## src/rtl/nrs_conj_mult_buf.sv

```systemverilog
// NB-IoT NRS conjugate multiplier with a 4-entry product buffer.
// Registered read port feeds the downstream channel averaging stage.
module nrs_conj_mult_buf #(
  parameter int WIDTH_R_I = 16,
  parameter int NRS_MAG   = 1448,
  parameter int FRAC_BITS = 11,
  parameter int DEPTH     = 4
) (
  input  logic                        clk,
  input  logic                        rst,
  input  logic                        en,
  input  logic [1:0]                  wr_addr,
  input  logic [1:0]                  rd_addr,
  input  logic signed [WIDTH_R_I-1:0] rx_r,
  input  logic signed [WIDTH_R_I-1:0] rx_i,
  input  logic                        nrs_r,
  input  logic                        nrs_i,
  output logic signed [WIDTH_R_I-1:0] real_part,
  output logic signed [WIDTH_R_I-1:0] imag_part
);

  localparam int FW = 2 * WIDTH_R_I + 1;
  localparam int EW = FW - WIDTH_R_I;

  localparam logic signed [FW-1:0] MAG  = FW'(NRS_MAG);
  localparam logic signed [FW-1:0] MAXV =
    FW'(2 ** (WIDTH_R_I - 1) - 1);
  localparam logic signed [FW-1:0] MINV = -MAXV - 1;

  logic signed [FW-1:0] xr, xi;
  logic signed [FW-1:0] pr, pi;
  logic signed [FW-1:0] r_nr, i_ni, i_nr, r_ni;
  logic signed [FW-1:0] re_full, im_full;
  logic signed [FW-1:0] re_sh, im_sh;

  logic signed [WIDTH_R_I-1:0] re_d, im_d;
  logic signed [WIDTH_R_I-1:0] real_d, imag_d;
  logic signed [WIDTH_R_I-1:0] real_q, imag_q;

  logic signed [WIDTH_R_I-1:0] mem_re_q [DEPTH];
  logic signed [WIDTH_R_I-1:0] mem_im_q [DEPTH];

  function automatic logic signed [WIDTH_R_I-1:0] sat(
    input logic signed [FW-1:0] v
  );
    if (v > MAXV) return MAXV[WIDTH_R_I-1:0];
    if (v < MINV) return MINV[WIDTH_R_I-1:0];
    return v[WIDTH_R_I-1:0];
  endfunction

  assign xr = {{EW{rx_r[WIDTH_R_I-1]}}, rx_r};
  assign xi = {{EW{rx_i[WIDTH_R_I-1]}}, rx_i};

  // Magnitude is a constant; sign bits only select add or subtract.
  assign pr = xr * MAG;
  assign pi = xi * MAG;

  assign r_nr = nrs_r ? -pr : pr;
  assign i_ni = nrs_i ? -pi : pi;
  assign i_nr = nrs_r ? -pi : pi;
  assign r_ni = nrs_i ? -pr : pr;

  assign re_full = r_nr + i_ni;
  assign im_full = i_nr - r_ni;

  assign re_sh = re_full >>> FRAC_BITS;
  assign im_sh = im_full >>> FRAC_BITS;

  assign re_d = sat(re_sh);
  assign im_d = sat(im_sh);

  always_comb begin
    real_d = '0;
    imag_d = '0;
    if (en) begin
      real_d = mem_re_q[rd_addr];
      imag_d = mem_im_q[rd_addr];
    end
  end

  // Read sees pre-edge contents: no write-to-read bypass.
  always_ff @(posedge clk or negedge rst) begin
    if (!rst) begin
      for (int k = 0; k < DEPTH; k++) begin
        mem_re_q[k] <= '0;
        mem_im_q[k] <= '0;
      end
      real_q <= '0;
      imag_q <= '0;
    end else begin
      if (en) begin
        mem_re_q[wr_addr] <= re_d;
        mem_im_q[wr_addr] <= im_d;
      end
      real_q <= real_d;
      imag_q <= imag_d;
    end
  end

  assign real_part = real_q;
  assign imag_part = imag_q;

endmodule

```

## config.mk

```make
export PLATFORM = asap7
export DESIGN_NAME = nrs_conj_mult_buf
export DESIGN_NICKNAME = d
export VERILOG_FILES = /design/src/rtl/nrs_conj_mult_buf.sv
export SDC_FILE = /design/constraint.sdc
export NUM_CORES = 1
export LEC_CHECK = 0
export ABC_AREA = 0
export ABC_CLOCK_PERIOD_IN_PS = 4050
export BUFFER_PORTS_ARGS = -buffer_cell BUFx4_ASAP7_75t_R
export CORE_ASPECT_RATIO = 0.7
export CORE_MARGIN = 3
export CORE_UTILIZATION = 56
export CORNER = WC
export DETAILED_ROUTE_END_ITERATION = 7
export PLACE_DENSITY = 0.81
export SLEW_MARGIN = 20
export SYNTH_ARGS = -nofsm -noshare
export SYNTH_HDL_FRONTEND = slang
export SYNTH_SLANG_ARGS = --single-unit
```

## constraint.sdc

```tcl
# times in ps, capacitances in fF
create_clock -name clk -period 4050 [get_ports clk]
set_input_delay 607.5 -clock clk [delete_from_list [all_inputs] [get_ports clk]]
set_output_delay 607.5 -clock clk [all_outputs]
set_load 1 [all_outputs]
```

==> results of run 1 <==
## state kept, by name, summed over array words and instances, names as in the netlist
signal	cells
imag_part	16
mem_im_q	64
mem_re_q	64
real_part	16
## final timing paths
check	start	endpoint	slack, ps	depth (start not counted)
worst min-delay path	mem_im_q[60]	mem_im_q[60]	85	1
worst min register to register	mem_im_q[60]	mem_im_q[60]	85	1
max in group asynchronous	rst	mem_im_q[55]	3334	3
worst max register to register	mem_im_q[29]	imag_part[13]	3805	3
min in group asynchronous	rst	imag_part[1]	487	1
worst max-delay path	rx_r[3]	mem_re_q[46]	1713	29
## stage by stage
stage | instance area [sq um] | hold WS (ps) | setup slack (ps) | cells | util
finish | 306 | 85.2 | 1713 | 2589 | 0.610
global route | 306 | 87.9 | 1655 | 2589 | 0.610
CTS | 303 | 84.8 | 1670 | 2570 | 0.604
detailed placement | 295 | 85.1 | 1568 | 2538 | 0.588
global placement | 295 | 84.0 | 1620 | 2535 | 0.588
floorplan | 293 | 80.2 | 1646 | 2423 | -
## logic make-up (layout without fill, tap and decap cells)
kind of cell / Yosys count / count (layout) / synth area share
simple gates: 774 / 774 / 0.248
fa+ha+maj: 139 / 139 / 0.0838
compound gates: 579 / 579 / 0.241
xor+xnor: 256 / 256 / 0.144
flops: 160 / 160 / 0.212
other cells: 1 / 160 / 0.000153
buf+inv: 355 / 348 / 0.0711
## routing by layer
metal | GRT usage | vias up | wire length, microns | share of wire
M1 | - | 7633 | - | -
M2 | 0.211 | 11400 | 2170 | 0.37
M3 | 0.165 | 1490 | 2800 | 0.48
M4 | 0.0204 | 125 | 793 | 0.14
M5 | 0.0122 | 0 | 110 | 0.019
M6 | 0 | 0 | 0 | 0
M7 | 0 | - | 0 | 0
## final cells by class
| class | count | area share |
|---|---|---|
| clock inverters | 10 | 0.00567 |
| multi-input cells | 1748 | 0.668 |
| clock buffers | 22 | 0.0201 |
| inverters | 204 | 0.0291 |
| repair buffers | 112 | 0.0395 |
| tie cells | 160 | 0.0229 |
| flip-flops and latches | 160 | 0.198 |
| well taps | 173 | 0.0165 |
## Yosys cell counts (all sizes together) (12+ instances only)
| library cell | n | share of area |
|---|---|---|
| DFFASRHQN | 160 | 0.21 |
| NAND2 | 203 | 0.062 |
| BUF | 151 | 0.040 |
| AND2 | 178 | 0.055 |
| AOI21 | 38 | 0.016 |
| OAI21 | 45 | 0.018 |
| AND4 | 28 | 0.010 |
| OA21 | 113 | 0.040 |
| NOR2 | 94 | 0.029 |
| XNOR2 | 145 | 0.081 |
| AO32 | 12 | 0.0049 |
| OR4 | 26 | 0.0093 |
| OA31 | 25 | 0.019 |
| XOR2 | 111 | 0.062 |
| MAJ | 61 | 0.028 |
| AO221 | 27 | 0.014 |
| OA211 | 95 | 0.039 |
| NAND3 | 19 | 0.011 |
| AO21 | 164 | 0.050 |
| FA | 78 | 0.056 |
| AO211 | 15 | 0.012 |
| INV | 204 | 0.031 |
| OR3 | 60 | 0.018 |
| OR2 | 65 | 0.020 |
| AND3 | 78 | 0.024 |
| AO31 | 12 | 0.0098 |
==> impl_metrics.tcl, run 1 <==
set metrics [dict create \
    cp_max_fo 23 \
    cts_buffer_depth 2 \
    avgSynthCellArea_sq_um 0.126 \
    end_kind "flip-flop" \
    worst_slew_pin_slew_ps 241 \
    post_cts_resized 0 \
    yosysUniqueCellTypes 40 \
    fill_cells 2420 \
    clk_pin_slew_ps 19 \
    die_width_microns 33.0 \
    core-area_sq_um 502 \
    grt_pass1_wl_microns 9320 \
    grt_util_all_layers 0.0841 \
    final_cell_mix "INVx1, NAND2x1, AND2x2, AO21x1" \
    ys_async_sr_fraction 1.00 \
    dieArea_sq_um 821 \
    first_pass_iters 4 \
    path_class "in -> reg" \
    ctsHoldBuffers 0 \
    cts_tree "built" \
    relSlewSlack 0.247 \
    wire_per_inst_microns 2.27 \
    mostFrequentLayoutCell "INVx1" \
    hp-class "reg -> reg" \
    start_util 0.569 \
    drt_wl_total_microns 5870 \
    multiInputGateArea_sq_um 205 \
    clock_latency_ps 116 \
    ys.flop_type "DFFASRHQNx1" \
    crit_required_ps 4119 \
    port_buffers 72 \
    chipHeight_microns 24.9 \
    finalCritPeriodShare 0.577 \
    root_buffer "BUFx8" \
    synth_seq_area_share 0.212 \
    finalClockSkew_ps 9.29 \
    antenna_cells 0 \
    drc 0 \
    place_congestion 0.596 \
    slew_viol_final 0 \
    seq_area_sq_um 60.7 \
    cp_slowest_cell "FAx1" \
    fin_nets 2522 \
    fmaxAchievable_mhz 428 \
    synth.cell_area_sq_um 286 \
    cts.htree.levels 4 \
    setup_viol 0 \
    cp.arrival_ps 2407 \
    io_pins 73 \
    status "completed" \
    slowest_delay_ps 177 \
    hold_viol_final 0 \
    maxCapViolations 0 \
    fin_tns_setup_ps 0 \
    vias 20700 \
    syn-instance-count 2264 \
    min_period_ps 2337 \
    ant_nets 0 \
    via_per_inst 7.98 \
    yosysWarnings 1 \
    crit_path_start_kind "input pin" \
    cpLargestDelayFamily "simple AND/OR/NAND/NOR gates" \
    grt_max_degree 104 \
    rsz0062_at_grt "false" \
    dr.first_iter.drc_count 587 \
    cts.sinks 160 \
    critPathBufInv 5 \
    dp_hpwl_microns 4430 \
    first_global_vias 18400 \
    synth-seq-cells 160 \
    rows 69 \
    drive_above_1_share 0.404 \
    tritoncts.num_buffers 17 \
    post-cts-setup-buffer-count 0 \
    gr-total-overflow 0 \
    syn_to_final_growth_pct 7.22 \
]
Power of run 1 is not shown: default switching activity piles up to over one toggle a cycle in this logic, so the estimate is an artifact.
==> inputs of run 2 (changes only) <==
ABC_CLOCK_PERIOD_IN_PS = 2190   (was 4050)
clock period = 2190 ps   (was 4050 ps; I/O delays follow)
==> run 2 against run 1 <==
Routed wire length rose by 0.53%. Flip-flop and latch count did not move. Clock skew fell by 0.19 ps.
==> impl_metrics.tcl, run 2 (synthesis gave the netlist of run 1 again) <==
set metrics [dict create \
    fmaxAchievable_mhz 490 \
    worst_slew_pin_slew_ps 265 \
    cp_max_fo 30 \
    r2r-start "mem_im_q[29]" \
    fin_tns_setup_ps 0 \
    m4_length_microns 808 \
    setup_viol 0 \
    end_kind "flip-flop" \
    fill_cells 2530 \
    fin_ws_ps 148 \
    cts.htree.levels 4 \
    cp_slowest_cell "FAx1" \
    start_util 0.569 \
    hold_end "mem_im_q[44]" \
    critPathBufInv 7 \
    post_cts_resized 0 \
    cp.arrival_ps 2137 \
    final_cell_mix "INVx1, NAND2x1, AND2x2, AO21x1" \
    dr_wl_m3_microns 2810 \
    hold_path.startpoint "mem_im_q[44]" \
    gr-total-overflow 0 \
    slowest_delay_ps 148 \
    drt_wl_total_microns 5900 \
    tritoncts.num_buffers 17 \
    via_per_inst 7.98 \
    cpLargestDelayFamily "adder cells" \
    drive_above_1_share 0.403 \
    finalClockSkew_ps 9.10 \
    drt-m2-wl_microns 2190 \
    crit_required_ps 2285 \
    first_pass_iters 4 \
    clock_latency_ps 115 \
    place_congestion 0.588 \
    fin_util 0.607 \
    r2r_end "imag_part[13]" \
    first_global_vias 18300 \
    place_inst 2545 \
    finalCritPeriodShare 0.933 \
    wire_per_inst_microns 2.28 \
    io_pins 73 \
    dieArea_sq_um 821 \
    root_buffer "BUFx8" \
    dp_hpwl_microns 4460 \
    chipHeight_microns 24.9 \
    clk_pin_slew_ps 19 \
    maxCapViolations 0 \
    reg2reg_depth 3 \
    ant_nets 0 \
    reg_top3 "mem_im_q (64), mem_re_q (64)" \
    hold_depth 1 \
    syn_to_final_growth_pct 6.65 \
    crit_path_start_kind "input pin" \
    status "completed" \
    grt_util_all_layers 0.0843 \
    post-cts-setup-buffer-count 0 \
    relSlewSlack 0.173 \
    fin_cells 2586 \
    cts_buffer_depth 2 \
    rows 69 \
    r2r_slack_ps 1938 \
    core-area_sq_um 502 \
    hp-class "reg -> reg" \
    vias 20600 \
    rsz0062_at_grt "false" \
    hold_viol_final 0 \
    cts_tree "built" \
    port_buffers 72 \
    min_period_ps 2042 \
    dp_worst_setup_slack_ps 82.1 \
    fin_nets 2520 \
    seq_area_sq_um 60.7 \
    drc 0 \
    antenna_cells 0 \
    die_width_microns 33.0 \
    slew_viol_final 0 \
    grt_pass1_wl_microns 9320 \
    path_class "in -> reg" \
    ctsHoldBuffers 0 \
    dr.first_iter.drc_count 620 \
    multiInputGateArea_sq_um 205 \
    grt_max_degree 82 \
    cts.sinks 160 \
]
[run 2: cell count changes in the layout (fill, tap and decap cells not counted), sizes merged]
| cell | delta |
|---|---|
| CKINVDC | -2 |
| INV | -1 |
[run 2: worst register-to-register path: stages (launching register included)]
cell and delay (ps):
DFFASRHQNx1 107, NAND2x1 30, OA211x2 45, OA21x2 34
[run 2: routing by layer]
layer	track usage	up-vias
M1	-	7627
M6	0	0
M5	0.0126	2
M2	0.213	11500
M7	0	-
M4	0.0209	97
M3	0.163	1437
[run 2: worst max path at each step]
stage                  from      endpoint  slack [ps]  cells past startpoint
global route        rx_r[1]  mem_im_q[10]          98                     29
finish              rx_r[1]  mem_im_q[10]         148                     29
floorplan           rx_r[4]  mem_re_q[26]          65                     29
global placement    rx_i[1]  mem_re_q[46]         113                     28
detailed placement  rx_r[1]  mem_im_q[10]          82                     27
CTS                 rx_r[1]  mem_im_q[10]         187                     27
[run 2: area by class of cell]
| class | instances | area share |
|---|---|---|
| Clock inverter | 7 | 0.00268 |
| Timing Repair Buffer | 110 | 0.0368 |
| Tie cell | 160 | 0.0230 |
| Tap cell | 173 | 0.0166 |
| Sequential cell | 160 | 0.199 |
| Multi-Input combinational cell | 1748 | 0.672 |
| Clock buffer | 24 | 0.0208 |
| Inverter | 204 | 0.0293 |
[run 2: through the flow]
step	cell area [sq um]	hold WS [ps]
6_report	305	83.1
3_3_place_gp	296	83.3
5_1_grt	305	87.8
4_1_cts	303	83.5
2_1_floorplan	293	80.2
3_5_place_dp	296	83.6
Power of run 2 is left out for the same reason.
==> inputs of run 3 (changes only) <==
CELL_PAD_IN_SITES_DETAIL_PLACEMENT = 0   (was default)
CELL_PAD_IN_SITES_GLOBAL_PLACEMENT = 1   (was default)
CORE_UTILIZATION = 51   (was 56)
PLACE_DENSITY = 0.89   (was 0.81)
==> run 3 against run 2 <==
Clock-buffer cell count is 4 lower. Routed wire length grew 2.5%. Critical path type unchanged. Clock skew decreased by 0.17 ps. Sequential share of layout area down 0.11 points. Setup slack lost 48 ps. Cell count increased by 0.89%. First-iteration DRC count decreased by 19%. Via count increased by 0.21%. Flip-flop and latch count unchanged. Fmax fell by 2.3%.
==> impl_metrics.tcl, run 3 (synthesis gave the netlist of run 1 again) <==
set metrics [dict create \
    rows 72 \
    min_period_ps 2090 \
    crit_path_start_kind "input pin" \
    fin_tns_setup_ps 0 \
    fin_util 0.558 \
    crit_path_end "mem_im_q[10]" \
    dp_worst_setup_slack_ps 36.8 \
    place_congestion 0.596 \
    die_width_microns 34.3 \
    dieArea_sq_um 884 \
    clk_pin_slew_ps 19 \
    grt_pass1_wl_microns 9480 \
    cts_tree "built" \
    first_pass_iters 4 \
    core-area_sq_um 549 \
    io_pins 73 \
    drc 0 \
    grt_max_degree 90 \
    slew_viol_final 0 \
    r2r_end "real_part[13]" \
    drive_above_1_share 0.407 \
    cts_buffer_depth 2 \
    status "completed" \
    path_class "in -> reg" \
    chipHeight_microns 25.8 \
    fin_ws_ps 100 \
    wire_per_inst_microns 2.32 \
    finalInstanceArea_sq_um 306 \
    r2r-start "mem_re_q[29]" \
    placed_area_sq_um 297 \
    cts.htree.levels 4 \
    vias 20700 \
    gr-total-overflow 0 \
    ant_nets 0 \
    hold_viol_final 0 \
    hp-class "reg -> reg" \
    post_cts_resized 0 \
    rsz0062_at_grt "false" \
    end_kind "flip-flop" \
    relSlewSlack 0.249 \
    fin_nets 2535 \
    setup_viol 0 \
    worst_slew_pin_slew_ps 240 \
    hold_path.startpoint "mem_im_q[60]" \
    cp_slowest_cell "FAx1" \
    tritoncts.num_buffers 17 \
    maxCapViolations 0 \
    grt_util_all_layers 0.0796 \
    crit_required_ps 2284 \
    dp_hpwl_microns 4580 \
    antenna_cells 0 \
    finalClockSkew_ps 8.93 \
    clock_latency_ps 115 \
    root_buffer "BUFx8" \
    crit_start "rx_r[1]" \
    critPathMostFrequentCell "BUFx2" \
    via_per_inst 7.93 \
    fmaxAchievable_mhz 478 \
    port_buffers 72 \
    start_util 0.520 \
    first_global_vias 18200 \
    cp.arrival_ps 2184 \
    reg_top3 "mem_im_q (64), mem_re_q (64)" \
    finalCritPeriodShare 0.954 \
    reg2reg_depth 3 \
    final_cell_mix "INVx1, NAND2x1, AND2x2, AO21x1" \
    slowest_delay_ps 162 \
    cp_max_fo 21 \
    drt_wl_total_microns 6050 \
    ctsHoldBuffers 0 \
    cts.sinks 160 \
    r2r_slack_ps 1937 \
    dr.first_iter.drc_count 501 \
    syn_to_final_growth_pct 7.26 \
    post-cts-setup-buffer-count 0 \
]
## run 3: cell types whose count changed in the layout (fill, tap and decap cells not counted), sizes merged
cell     before  now
BUF         134  145
INV         210  213
CKINVDC       1    2
## run 3: worst min-delay path by stage
stage                         to  cells past startpoint
floorplan           mem_im_q[44]                      1
global placement    mem_im_q[44]                      1
detailed placement  mem_im_q[60]                      1
CTS                 mem_im_q[60]                      1
global route        mem_im_q[60]                      1
finish              mem_im_q[60]                      1
## run 3: layout make-up
class / instances / area [sq um]
clock buffers: 20 / 5.92
clock inverters: 11 / 1.59
fillers: 2759 / 243
inverters: 204 / 8.94
multi-input cells: 1748 / 205
flip-flops and latches: 160 / 60.7
well taps: 181 / 5.28
tie cells: 160 / 7.00
repair buffers: 125 / 12.4
## run 3: worst max-delay path, delay by kind of cell
kind / cells / cell delay (ps)
compound gates: 6 / 320
xor+xnor: 3 / 185
fa+ha+maj: 5 / 486
buf+inv: 8 / 427
simple gates: 8 / 426
## run 3: per-layer routing
metal	track usage	wire, microns
M5	0.0129	117
M2	0.209	2450
M7	0	0
M4	0.0205	739
M3	0.145	2750
M6	0	0
## run 3: stage by stage
step / hold slack (ps) / cells
2_1_floorplan: 80.2 / 2423
3_3_place_gp: 83.3 / 2565
3_5_place_dp: 83.1 / 2567
4_1_cts: 82.8 / 2598
5_1_grt: 86.9 / 2609
6_report: 82.5 / 2609
Power of run 3 is left out for the same reason.
